[config.mk]
export PLATFORM = asap7
export DESIGN_NAME = fetch_stage
export DESIGN_NICKNAME = d
export VERILOG_FILES = /design/src/rtl/cpu_pkg.sv /design/src/rtl/ifid_reg.sv /design/src/rtl/fetch_stage.sv
export SDC_FILE = /design/constraint.sdc
export NUM_CORES = 1
export LEC_CHECK = 0
export ABC_AREA = 1
export ABC_CLOCK_PERIOD_IN_PS = 220
export CAP_MARGIN = 25
export CORE_MARGIN = 1.2
export CORE_UTILIZATION = 55
export CORNER = BC
export DETAILED_ROUTE_END_ITERATION = 7
export DONT_BUFFER_PORTS = 1
export PLACE_DENSITY_LB_ADDON = 0.3
export SKIP_CTS_REPAIR_TIMING = 1
export SYNTH_ARGS = -nofsm -noshare
export SYNTH_HDL_FRONTEND = slang
export SYNTH_SLANG_ARGS = --single-unit
[constraint.sdc]
# times in ps, capacitances in fF
create_clock -name clk -period 220 [get_ports clk]
set_input_delay 22 -clock clk [delete_from_list [all_inputs] [get_ports clk]]
set_output_delay 22 -clock clk [all_outputs]
set_load 5 [all_outputs]
[src/rtl/cpu_pkg.sv]
// Shared types and constants for the instruction-fetch front end.
package cpu_pkg;

  localparam int unsigned XLEN = 32;
  localparam logic [XLEN-1:0] NOP_INSTR = 32'h0000_0000;
  localparam logic [XLEN-1:0] DEFAULT_HALT_WORD = 32'hFFFF_FFFF;

  typedef enum logic {
    RUN  = 1'b0,
    HALT = 1'b1
  } fetch_state_t;

  typedef struct packed {
    logic [XLEN-1:0] instr;
    logic [XLEN-1:0] pc;
    logic [XLEN-1:0] pc_plus4;
    logic            valid;
  } ifid_t;

  localparam ifid_t IFID_BUBBLE = '{instr: NOP_INSTR, pc: '0, pc_plus4: '0, valid: 1'b0};

endpackage

[src/rtl/ifid_reg.sv]
// IF/ID pipeline register: reset > flush (bubble) > hold > load.
module ifid_reg
  import cpu_pkg::*;
(
  input  logic  clk,
  input  logic  rst,
  input  logic  load,
  input  logic  flush,
  input  ifid_t d,
  output ifid_t q
);

  ifid_t q_q;

  always_ff @(posedge clk) begin
    if (rst) begin
      q_q <= IFID_BUBBLE;
    end else if (flush) begin
      q_q <= IFID_BUBBLE;
    end else if (load) begin
      q_q <= d;
    end
  end

  assign q = q_q;

endmodule

[src/rtl/fetch_stage.sv]
// Instruction-fetch stage: PC register, redirect/stall/halt control, range checks, IF/ID capture.
module fetch_stage
  import cpu_pkg::*;
#(
  parameter logic [31:0] RESET_PC   = 32'h0000_0000,
  parameter int unsigned IMEM_DEPTH = 32,
  parameter logic [31:0] HALT_WORD  = DEFAULT_HALT_WORD
) (
  input  logic        clk,
  input  logic        rst,
  input  logic        stall,
  input  logic        redirect,
  input  logic [31:0] redirect_pc,
  output logic [31:0] pc,
  input  logic [31:0] instr_in,
  output logic [31:0] ifid_instr,
  output logic [31:0] ifid_pc,
  output logic [31:0] ifid_pc_plus4,
  output logic        ifid_valid,
  output logic        halted,
  output logic        misalign_err,
  output logic        oob_err
);

  fetch_state_t    state_q, state_d;
  logic [XLEN-1:0] pc_q, pc_d;
  logic            misalign_q, misalign_d;
  logic            oob_q, oob_d;
  logic            ifid_load, ifid_flush;
  ifid_t           ifid_d, ifid_q;
  logic            pc_oob;

  assign pc_oob = (pc_q >> 2) >= XLEN'(IMEM_DEPTH);

  always_ff @(posedge clk) begin
    if (rst) begin
      state_q    <= RUN;
      pc_q       <= RESET_PC;
      misalign_q <= 1'b0;
      oob_q      <= 1'b0;
    end else begin
      state_q    <= state_d;
      pc_q       <= pc_d;
      misalign_q <= misalign_d;
      oob_q      <= oob_d;
    end
  end

  // Priority: redirect > stall > per-state behaviour.
  always_comb begin
    state_d    = state_q;
    pc_d       = pc_q;
    misalign_d = misalign_q;
    oob_d      = oob_q;
    ifid_load  = 1'b0;
    ifid_flush = 1'b0;
    ifid_d     = '{instr: instr_in, pc: pc_q, pc_plus4: pc_q + XLEN'(4), valid: 1'b1};
    if (redirect) begin
      pc_d       = {redirect_pc[31:2], 2'b00};
      ifid_flush = 1'b1;
      state_d    = RUN;
      if (redirect_pc[1:0] != 2'b00) misalign_d = 1'b1;
    end else if (!stall) begin
      case (state_q)
        RUN: begin
          if (pc_oob) begin
            oob_d      = 1'b1;
            ifid_flush = 1'b1;
            state_d    = HALT;
          end else if (instr_in == HALT_WORD) begin
            ifid_load = 1'b1;
            state_d   = HALT;
          end else begin
            ifid_load = 1'b1;
            pc_d      = pc_q + XLEN'(4);
          end
        end
        HALT:    ifid_flush = 1'b1;
        default: state_d = RUN;
      endcase
    end
  end

  ifid_reg u_ifid_reg (
    .clk   (clk),
    .rst   (rst),
    .load  (ifid_load),
    .flush (ifid_flush),
    .d     (ifid_d),
    .q     (ifid_q)
  );

  assign pc            = pc_q;
  assign halted        = (state_q == HALT);
  assign misalign_err  = misalign_q;
  assign oob_err       = oob_q;
  assign ifid_instr    = ifid_q.instr;
  assign ifid_pc       = ifid_q.pc;
  assign ifid_pc_plus4 = ifid_q.pc_plus4;
  assign ifid_valid    = ifid_q.valid;

endmodule

==> Flow_metrics.wiki, run 1 <==
{| class="wikitable"
! Metric !! Value
|-
| Min-Delay Path Depth || 3
|-
| Leakage Power || 62.59 nW
|-
| Sequential-to-total area share from yosys stat || roughly two fifths
|-
| #FFs+latches synth || ~130
|-
| GR Util All Layers || 8.705%
|-
| Worst Setup Slack, final || -0.04266 ps
|-
| Number of buffer cells added on primary ports || 0
|-
| Unique cell type count in the Yosys netlist || 21
|-
| Synth Instances || 702
|-
| Signal arrival time at the worst endpoint || 277 ps
|-
| 1st-pass router iterations || 4
|-
| Leading post-synthesis cells by instance count || 132 x INVx1_ASAP7_75t_R, 126 x DFFHQNx1_ASAP7_75t_R, 109 x NAND2x1_ASAP7_75t_R, 75 x AOI21x1_ASAP7_75t_R, 71 x BUFx2_ASAP7_75t_R
|-
| Global-route wire length before repair || around 2500 um
|-
| Combined flip-flop and latch cell area || 36.74 um^2
|-
| Worst setup path class || flop to flop
|-
| Maximum clock frequency || 4545 MHz
|-
| Number of DRC markers after the initial detailed-route iteration || 122
|-
| Die width || 15.05 um
|-
| Final net count || around 890
|-
| Number of vias after detailed routing || 6,055
|-
| Antenna cell count || 0
|-
| Worst reg2reg path depth || 9
|-
| Hold violation count in the final report || 32
|-
| Number of max-cap violations || 0
|-
| Die Span Y || 15.05 um
|-
| Peak per-stage delay on the critical path || 40 ps
|-
| Async S/R FF share, synth || 0%
|-
| WP buf/inv || 1
|-
| Layout Skew || 4.152 ps
|-
| Share of the synthesized area in the top cell type || 41.78%
|-
| Ranking of synthesized cells by area || DFFHQNx1_ASAP7_75t_R 42%, NAND2x1_ASAP7_75t_R 11%, AOI21x1_ASAP7_75t_R 9.9%
|-
| Max Root-Sink Buffers || 2
|-
| Highest-delay cell along the critical path || DFFHQNx1_ASAP7_75t_R
|-
| Placeable core region || 156.3 um^2
|-
| Mean number of vias per cell || 6.560
|-
| Number of rows in the core area || 46
|-
| Overall Power || 0.002258 W
|-
| Capture instance of the worst register-to-register path || u_ifid_reg.q[75]
|-
| Initial core utilization || 56.28%
|-
| Sink of the worst hold path || u_ifid_reg.q[90]
|-
| Cell with the most instances after synthesis || INVx1_ASAP7_75t_R
|-
| Number of fill cells || 735
|-
| Routed length per placed instance || 2.049 um
|-
| Cell-by-cell trace of the critical path || NAND2x1, NOR2x1, NAND2x1, NOR2x1, NAND2x2, NOR2x2, BUFx6f, NAND3x1, AOI21x1
|-
| Data required time of the worst path || 277 ps
|-
| Detailed-route DRC error count || 0
|-
| Syn-to-layout area delta || 17.67%
|-
| H-tree Lvls || 4
|-
| Synthesized area per cell || 0.1253 um^2
|-
| Cell chosen for the clock root || BUFx4_ASAP7_75t_R
|-
| Startpoint types || flop
|-
| Cell area after technology mapping || between 80 and 90 um^2
|-
| Num Clock Sinks || 126
|-
| Cell area power density || 21,820 nW/um^2
|-
| Pin count of the biggest net entering global routing || 53
|-
| Post-placement setup slack || 16.46 ps
|-
| CP delay by family, top || simple AND/OR/NAND/NOR gates
|-
| Gpl congestion || 0.5602
|-
| Inserted Clock Buffers || 17
|-
| Clock transition at path regs || 11 ps
|-
| Top-Level Pins || 200
|-
| Rel. slew slack || 53.70%
|-
| Worst hold path class || input port to flop
|-
| Max-slew violations || 0
|-
| Final Cycle Share || 100.0%
|-
| Proportion of layout cells with a drive suffix above 1 || 27.56%
|-
| Crit. End Element || flop
|-
| Final critical path time including I/O delays and setup || 220.0 ps
|-
| Routed wire length || 1891 um
|-
| Number of global-route vias before repair || 4,885
|-
| Total of warnings raised by yosys || 1
|-
| CTS tree || done
|-
| Result of the run || finished, violations left
|-
| Cell type contributing the most total cell area after synthesis || DFFHQNx1_ASAP7_75t_R
|-
| Setup slack of the most critical reg-to-reg path || -0.04 ps
|-
| M3 routed wirelength || 903 um
|-
| Final setup viols || 1
|-
| Worst R2R Start || pc[22]
|-
| Flip-flop cell with the highest count after synthesis || DFFHQNx1_ASAP7_75t_R
|-
| Clock latency on the worst-skew pair || 61 ps
|-
| Wire length on M2 || 604 um
|-
| Multi-input combinational cell area || 38.80 um^2
|-
| Startpoint of the most critical hold path || instr_in[25]
|-
| Maximum ir drop on the vdd rail || 0.009255 V
|-
| Amount of wire on M4 after detailed routing || about 260 um
|-
| Worst-path maximum fanout || 36
|-
| Worst slew pin tran || 148.2 ps
|-
| Post-route worst hold slack || -18.54 ps
|-
| Total Die Area || around 230 um^2
|-
| Violations in the final reports || hold timing, setup timing
|-
| Remaining antenna violation count || 0
|-
| DPL Wire Length || 1242 um
|-
| Total overflow reported by the global router || 0
|}
[layout make-up]
| cell class | count | share of cell area (%) |
|---|---|---|
| tap | 92 | 2.592 |
| sequential | 126 | 35.50 |
| tie | 6 | 0.2536 |
| clock inverter | 4 | 0.3099 |
| timing repair buffer | 172 | 12.64 |
| multi-input combinational | 363 | 37.49 |
| inverter | 132 | 5.579 |
| clock buffer | 28 | 5.635 |
[worst reg2reg max path, stage delays in order (launching register included)]
cell and delay, ps:
DFFHQNx1_ASAP7_75t_R 40, NAND2x1_ASAP7_75t_R 16, NOR2x1_ASAP7_75t_R 10, NAND2x1_ASAP7_75t_R 11
NOR2x1_ASAP7_75t_R 12, NAND2x2_ASAP7_75t_R 17, NOR2x2_ASAP7_75t_R 15, BUFx6f_ASAP7_75t_R 26
NAND3x1_ASAP7_75t_R 56, AOI21x1_ASAP7_75t_R 12
[state kept, by name (all words and copies together), names as in the netlist]
register	cells
halted	1
pc	30
misalign_err	1
oob_err	1
u_ifid_reg.q	93
[worst max path at each step]
stage	startpoint	endpoint	slack (ps)	cells past startpoint
finish	pc[22]	u_ifid_reg.q[75]	-0.04	9
global route	pc[22]	u_ifid_reg.q[72]	-4	9
CTS	pc[24]	u_ifid_reg.q[90]	18	10
detailed placement	pc[24]	u_ifid_reg.q[76]	16	9
global placement	pc[24]	u_ifid_reg.q[78]	18	9
floorplan	pc[24]	u_ifid_reg.q[0]	24	11
[per-stage QoR]
step           hold WS, ps  TNS [ps]  instances  util, %  cell area, um^2
4_1_cts             -47.25         0        768    58.91            92.06
2_1_floorplan        25.05         0        707        -            88.17
3_5_place_dp         19.67         0        736    54.97            85.91
6_report            -18.54  -0.04266        923    66.23            103.5
3_3_place_gp         19.75         0        736    54.97            85.91
5_1_grt             -20.24    -24.49        923    66.23            103.5
[cells in the final DEF (no fill, tap or decap)]
cell and n:
XOR2x2_ASAP7_75t_R 4, AOI21x1_ASAP7_75t_R 75, BUFx6f_ASAP7_75t_R 5, INVx1_ASAP7_75t_R 132, BUFx24_ASAP7_75t_R 2, BUFx12_ASAP7_75t_R 5, BUFx4_ASAP7_75t_R 1, NAND3x2_ASAP7_75t_R 1
BUFx3_ASAP7_75t_R 12, NOR2x1_ASAP7_75t_R 21, AO21x1_ASAP7_75t_R 7, AND3x1_ASAP7_75t_R 42, NOR2x2_ASAP7_75t_R 1, INVx5_ASAP7_75t_R 1, BUFx10_ASAP7_75t_R 16, BUFx2_ASAP7_75t_R 156
INVx3_ASAP7_75t_R 3, OR2x2_ASAP7_75t_R 7, TIELOx1_ASAP7_75t_R 6, AND2x2_ASAP7_75t_R 8, AND4x1_ASAP7_75t_R 8, OA21x2_ASAP7_75t_R 2, DFFHQNx1_ASAP7_75t_R 126, NAND2x2_ASAP7_75t_R 2
NAND2x1_ASAP7_75t_R 108, BUFx4f_ASAP7_75t_R 3, OAI21x1_ASAP7_75t_R 36, NAND3x1_ASAP7_75t_R 41
[kinds of logic after synthesis]
| kind of cell | count (synthesis) | synth area share [%] |
|---|---|---|
| simple gates | 239 | 27.52 |
| buf+inv | 212 | 14.27 |
| flops | 126 | 41.78 |
| compound gates | 120 | 15.65 |
| xor+xnor | 4 | 0.7294 |
| other cells | 1 | 0.04973 |
[where the power goes]
group | leakage (nW) | switching, W | internal, W | total [W]
Sequential | 20.7 | 0.0000105 | 0.000882 | 0.000892
Combinational | 36.1 | 0.000156 | 0.0000930 | 0.000249
Clock | 5.79 | 0.000368 | 0.000749 | 0.00112
Total | 62.6 | 0.000534 | 0.00172 | 0.00226
[routing by layer]
layer,GRT usage [%],up-vias,part of all wire (%)
M1,-,2349,-
M2,16.89,3124,32
M3,15.92,453,48
M4,6.344,129,14
M5,3.957,0,6.5
M6,0,0,0
M7,0,-,0
Power figures use the tool's default switching activity.
==> run 2, diff against run 1 <==
- ABC_CLOCK_PERIOD_IN_PS: 220 -> not set
- CELL_PAD_IN_SITES_DETAIL_PLACEMENT: not set -> 1
- CELL_PAD_IN_SITES_GLOBAL_PLACEMENT: not set -> 1
- CORE_UTILIZATION: 55 -> 48
==> Flow_metrics.wiki, run 2 (synthesized netlist as in run 1, its figures left out) <==
{| class="wikitable"
! Metric !! Value
|-
| Mean number of vias per cell || 6.555 (about the same)
|-
| Multi-input combinational cell area || 38.72 um^2 (-0.19%)
|-
| Final Cycle Share || 94.76% (-5.3 points)
|-
| Layout Skew || 4.443 ps (+0.2909 ps)
|-
| Number of vias after detailed routing || 6,116 (+1.0%)
|-
| Detailed-route DRC error count || 0 (unchanged)
|-
| Final net count || 890 (+0.45%)
|-
| Worst slew pin tran || 150.1 ps (+1.922 ps)
|-
| Worst setup path class || flop to flop
|-
| Pin count of the biggest net entering global routing || 53 (unchanged)
|-
| Instance area at placement || 86.26 um^2 (+0.41%)
|-
| Gpl congestion || 0.5423 (-3.2%)
|-
| Die width || 15.94 um (+5.9%)
|-
| Data required time of the worst path || 267 ps (-10 ps)
|-
| RSZ-0062 raised after global routing || no
|-
| Maximum ir drop on the vdd rail || 0.007263 V (-22%)
|-
| H-tree Lvls || 4 (unchanged)
|-
| Num Clock Sinks || 126 (unchanged)
|-
| Commonest non-fill, non-tap cell in the layout || BUFx2_ASAP7_75t_R
|-
| Final sum of negative setup slack || 0 ps (+0.04266 ps)
|-
| Worst-path maximum fanout || 24 (-33%)
|-
| Proportion of layout cells with a drive suffix above 1 || 27.90% (+0.35 points)
|-
| Cell chosen for the clock root || BUFx4_ASAP7_75t_R
|-
| Number of max-cap violations || 0 (unchanged)
|-
| Crit. End Element || flop
|-
| Worst Setup Slack, final || 11.54 ps (+11.58 ps)
|-
| Remaining antenna violation count || 0 (unchanged)
|-
| Area of all placed cells without fillers || 104.1 um^2 (+0.61%)
|-
| Final setup viols || 0 (-1)
|-
| Clock latency on the worst-skew pair || 62 ps (about the same)
|-
| Number of DRC markers after the initial detailed-route iteration || 95 (-22%)
|-
| Worst hold path class || input port to flop
|-
| Total overflow reported by the global router || 0 (unchanged)
|-
| Post-placement setup slack || 13.04 ps (-3.422 ps)
|-
| Min-Delay Path Depth || 4 (+1)
|-
| Signal arrival time at the worst endpoint || 256 ps (-21 ps)
|-
| Routed wire length || 2162 um (+14%)
|-
| Antenna cell count || 0 (unchanged)
|-
| Number of rows in the core area || 49 (+6.5%)
|-
| Final critical path time including I/O delays and setup || 208.5 ps (-11.58 ps)
|-
| Syn-to-layout area delta || 18.38%
|-
| Hold violation count in the final report || 32 (unchanged)
|-
| Maximum clock frequency || 4797 MHz (+5.6%)
|-
| Cell area power density || 22,110 nW/um^2 (+1.3%)
|-
| Number of global-route vias before repair || 5,306 (+8.6%)
|-
| Post-route worst hold slack || -15.97 ps (+2.572 ps)
|-
| Initial core utilization || 49.44% (-6.8 points)
|-
| Leakage Power || 63.50 nW (+1.5%)
|-
| Global-route wire length before repair || 2787 um (+11%)
|-
| Max Root-Sink Buffers || 2 (unchanged)
|-
| Result of the run || finished, violations left
|-
| Final core utilization || 58.53% (-7.7 points)
|-
| Startpoint types || flop
|-
| Rel. slew slack || 53.09% (-0.60 points)
|-
| Combined flip-flop and latch cell area || 36.74 um^2 (unchanged)
|-
| Max FFs per register || 93 (unchanged)
|-
| DPL Wire Length || 1398 um (+13%)
|-
| Top-Level Pins || 200 (unchanged)
|-
| Max-slew violations || 0 (unchanged)
|-
| Total Die Area || 253.9 um^2 (+12%)
|-
| Commonest cells after routing, fill and taps aside || 161 x BUFx2_ASAP7_75t_R, 132 x INVx1_ASAP7_75t_R, 126 x DFFHQNx1_ASAP7_75t_R
|-
| Routed length per placed instance || 2.317 um (+13%)
|-
| GR Util All Layers || 8.785% (+0.080 points)
|-
| 1st-pass router iterations || 4 (unchanged)
|-
| Inserted Clock Buffers || 17 (unchanged)
|-
| Violations in the final reports || hold timing
|-
| CTS tree || done
|-
| Die Span Y || 15.94 um (+5.9%)
|-
| Number of fill cells || 1,349 (+84%)
|-
| Placeable core region || 177.9 um^2 (+14%)
|-
| Clock transition at path regs || 13 ps (+2 ps)
|-
| Number of buffer cells added on primary ports || 0 (unchanged)
|-
| Worst reg2reg path depth || 10 (+1)
|}
run 2: cell count changes in the layout (fill, tap and decap cells not counted), moves of 2 or more:
cell                change
BUFx2_ASAP7_75t_R       +5
BUFx3_ASAP7_75t_R       +3
BUFx4f_ASAP7_75t_R      -3
INVx3_ASAP7_75t_R       -2
run 2: cell type report:
class / instances / area share (%)
timing repair buffer: 176 / 12.81
sequential: 126 / 35.29
clock inverter: 3 / 0.2661
tap: 98 / 2.745
multi-input combinational: 363 / 37.19
inverter: 132 / 5.545
tie: 6 / 0.2521
clock buffer: 29 / 5.896
run 2: per-layer routing:
metal	up-vias	global-route usage, %	wire (um)
M1	2358	-	-
M2	3239	16.68	707
M3	396	16.84	1044
M4	123	6.034	280
M5	0	3.730	128
M6	0	0	0
M7	-	0	0
run 2: stage by stage:
| stage | total power, W | std cells |
|---|---|---|
| final | 0.002302 | 933 |
| after global routing | 0.002350 | 933 |
| after CTS | 0.002227 | 776 |
| after detailed placement | 0.001081 | 744 |
| after global placement | 0.001079 | 744 |
| after floorplan | 0.001104 | 707 |
run 2: worst max-delay path, stage by stage, from the launching register on:
cell and delay [ps]:
DFFHQNx1_ASAP7_75t_R 40, NAND2x1_ASAP7_75t_R 15, NOR2x1_ASAP7_75t_R 12, NAND2x1_ASAP7_75t_R 12, NOR2x1_ASAP7_75t_R 13, NAND2x2_ASAP7_75t_R 17
INVx1_ASAP7_75t_R 13, AOI21x1_ASAP7_75t_R 14, BUFx6f_ASAP7_75t_R 25, OAI21x1_ASAP7_75t_R 13, AOI21x1_ASAP7_75t_R 11
run 2: power by group:
part	internal, W	total (W)	leakage, nW	switching (W)
clock network	0.000793	0.00116	6.10	0.000367
registers	0.000882	0.000892	20.7	0.0000106
logic	0.0000917	0.000249	36.7	0.000157
total	0.00177	0.00230	63.5	0.000535
run 2: worst paths after layout:
kind | slack, ps | from | endpoint
setup / recovery | 12 | pc[24] | pc[8]
hold / removal | -16 | redirect_pc[16] | pc[16]
setup reg to reg | 12 | pc[24] | pc[8]
hold reg to reg | 37 | u_ifid_reg.q[0] | u_ifid_reg.q[0]
==> run 3, diff against run 2 <==
--- a/config.mk
+++ b/config.mk
@@ -8,3 +8,3 @@
 export ABC_AREA = 1
-export CAP_MARGIN = 25
+export CAP_MARGIN = 20
 export CELL_PAD_IN_SITES_DETAIL_PLACEMENT = 1
==> constraint.sdc (replaced) <==
# times in ps, capacitances in fF
create_clock -name clk -period 220 [get_ports clk]
set_input_delay 11 -clock clk [delete_from_list [all_inputs] [get_ports clk]]
set_output_delay 11 -clock clk [all_outputs]
set_load 0.5 [all_outputs]
==> Flow_metrics.wiki, run 3 (synthesized netlist as in run 1, its figures left out) <==
{| class="wikitable"
! Metric !! Value
|-
| Final net count || 885 (-0.56%)
|-
| Worst reg2reg path depth || 10 (unchanged)
|-
| GR Util All Layers || 8.602% (-0.18 points)
|-
| Cell-by-cell trace of the critical path || NOR2x1, NAND2x1, NOR2x1, XOR2x2, OAI21x1, BUFx2, NAND3x1, BUFx2, AOI21x1, BUFx2
|-
| Final sum of negative setup slack || 0 ps (unchanged)
|-
| Critical path origin || pc[3]
|-
| Overall Power || 0.002151 W (-6.5%)
|-
| Post-placement setup slack || 17.81 ps (+4.778 ps)
|-
| Global-route wire length before repair || 2702 um (-3.0%)
|-
| H-tree Lvls || 4 (unchanged)
|-
| CP delay by family, top || simple AND/OR/NAND/NOR gates
|-
| Startpoint types || flop
|-
| Max FFs per register || 93 (unchanged)
|-
| Gpl congestion || 0.5460 (+0.68%)
|-
| Setup slack of the most critical reg-to-reg path || 11 ps (about the same)
|-
| Cell type with the highest occurrence count on the critical path || BUFx2_ASAP7_75t_R
|-
| Syn-to-layout area delta || 17.11%
|-
| Peak per-stage delay on the critical path || 48 ps (+8 ps)
|-
| Violations in the final reports || hold timing
|-
| Max-slew violations || 0 (unchanged)
|-
| Data required time of the worst path || 276 ps (+9 ps)
|-
| Die width || 15.94 um (unchanged)
|-
| WP buf/inv || 3 (+1)
|-
| Total overflow reported by the global router || 0 (unchanged)
|-
| Min-Delay Path Depth || 3 (-1)
|-
| Num Clock Sinks || 126 (unchanged)
|-
| Number of global-route vias before repair || 5,188 (-2.2%)
|-
| Layout Skew || 3.639 ps (-0.8037 ps)
|-
| Worst Setup Slack, final || 10.53 ps (-1.005 ps)
|-
| DPL Wire Length || 1388 um (-0.74%)
|-
| Worst slew pin tran || 162.9 ps (+12.85 ps)
|-
| Rel. slew slack || 49.08% (-4.0 points)
|-
| Inserted Clock Buffers || 17 (unchanged)
|-
| Maximum ir drop on the vdd rail || 0.006451 V (-11%)
|-
| Initial core utilization || 49.44% (unchanged)
|-
| Max Root-Sink Buffers || 2 (unchanged)
|-
| Sink of the worst hold path || u_ifid_reg.q[93]
|-
| Worst R2R Start || pc[3]
|-
| Number of DRC markers after the initial detailed-route iteration || 71 (-25%)
|-
| Area of all placed cells without fillers || 103.0 um^2 (-1.1%)
|-
| Worst-path maximum fanout || 4 (-83%)
|-
| Top-Level Pins || 200 (unchanged)
|-
| Clock transition at path regs || 12 ps (about the same)
|-
| Maximum clock frequency || 4774 MHz (-0.48%)
|-
| Number of vias after detailed routing || 6,125 (+0.15%)
|-
| Proportion of layout cells with a drive suffix above 1 || 27.47% (-0.43 points)
|-
| Clock latency on the worst-skew pair || 61 ps (about the same)
|-
| Highest-delay cell along the critical path || DFFHQNx1_ASAP7_75t_R
|-
| RSZ-0062 raised after global routing || no
|-
| Final Cycle Share || 95.21% (+0.46 points)
|-
| Routed wire length || 2101 um (-2.8%)
|-
| Final setup viols || 0 (unchanged)
|-
| Antenna cell count || 0 (unchanged)
|-
| Worst hold path class || input port to flop
|-
| Placeable core region || 177.9 um^2 (unchanged)
|-
| Commonest cells after routing, fill and taps aside || 156 x BUFx2_ASAP7_75t_R, 132 x INVx1_ASAP7_75t_R, 126 x DFFHQNx1_ASAP7_75t_R
|-
| Cell area power density || 20,890 nW/um^2 (-5.5%)
|-
| Post-route worst hold slack || -31.96 ps (-15.99 ps)
|-
| Die Span Y || 15.94 um (unchanged)
|-
| Crit. End Element || flop
|-
| Cell chosen for the clock root || BUFx4_ASAP7_75t_R
|-
| Total Die Area || 253.9 um^2 (unchanged)
|-
| Detailed-route DRC error count || 0 (unchanged)
|-
| Number of rows in the core area || 49 (unchanged)
|-
| Signal arrival time at the worst endpoint || 265 ps (+10 ps)
|-
| Hold violation count in the final report || 51 (+59%)
|-
| Number of max-cap violations || 0 (unchanged)
|-
| Final critical path time including I/O delays and setup || 209.5 ps (+1.005 ps)
|-
| Leakage Power || 62.37 nW (-1.8%)
|-
| Remaining antenna violation count || 0 (unchanged)
|-
| Startpoint of the most critical hold path || instr_in[28]
|-
| 1st-pass router iterations || 3 (-1)
|-
| Commonest non-fill, non-tap cell in the layout || BUFx2_ASAP7_75t_R
|-
| Number of buffer cells added on primary ports || 0 (unchanged)
|-
| Routed length per placed instance || 2.264 um (-2.3%)
|-
| Capture instance of the worst register-to-register path || pc[6]
|-
| Result of the run || finished, violations left
|-
| CTS tree || done
|-
| Worst setup path class || flop to flop
|-
| Mean number of vias per cell || 6.600 (+0.69%)
|-
| Instance area at placement || 85.99 um^2 (-0.30%)
|-
| Pin count of the biggest net entering global routing || 53 (unchanged)
|}
==> run 3: changes by cell type in the layout (fill, tap and decap cells not counted), sizes merged <==
cell / previous run / this run
INV: 135 / 137
BUF: 205 / 198
==> run 3: worst min-delay path: stages <==
cell and delay (ps):
BUFx2_ASAP7_75t_R 11, NAND3x1_ASAP7_75t_R 10, AOI21x1_ASAP7_75t_R 8
==> run 3: where the power goes <==
part / switching, W / internal, W
Combinational: 0.000130 / 0.0000901
Sequential: 0.0000106 / 0.000882
Clock: 0.000366 / 0.000673
Total: 0.000507 / 0.00164
==> run 3: through the flow <==
step	utilization [%]	instances	hold WS [ps]
2_1_floorplan	-	707	14.05
3_3_place_gp	48.34	741	9.000
3_5_place_dp	48.34	741	9.310
4_1_cts	51.54	773	-56.22
5_1_grt	57.90	928	-33.19
6_report	57.90	928	-31.96
==> run 3: layer usage <==
layer / wire length, um / part of all wire, % / GRT usage, % / vias up
M1: - / - / - / 2348
M2: 696 / 33 / 16.21 / 3260
M3: 1030 / 49 / 16.53 / 395
M4: 260 / 12 / 6.238 / 122
M5: 113 / 5.4 / 3.420 / 0
M6: 0 / 0 / 0 / 0
M7: 0 / 0 / 0 / -
==> run 3: cell type report <==
| class | count | area, um^2 |
|---|---|---|
| inverter | 132 | 5.774 |
| clock inverter | 5 | 0.4228 |
| timing repair buffer | 171 | 12.93 |
| clock buffer | 27 | 5.278 |
| fill | 1298 | 74.90 |
| tap | 98 | 2.858 |
| multi-input combinational | 363 | 38.72 |
| sequential | 126 | 36.74 |
| tie | 6 | 0.2624 |
==> run 3: how the worst max path moves through the flow <==
stage | end | slack, ps | cells after the start
global placement | u_ifid_reg.q[38] | 20 | 10
floorplan | u_ifid_reg.q[0] | 25 | 11
finish | pc[6] | 11 | 10
detailed placement | u_ifid_reg.q[8] | 18 | 10
global route | u_ifid_reg.q[86] | 2 | 10
CTS | u_ifid_reg.q[88] | 16 | 10
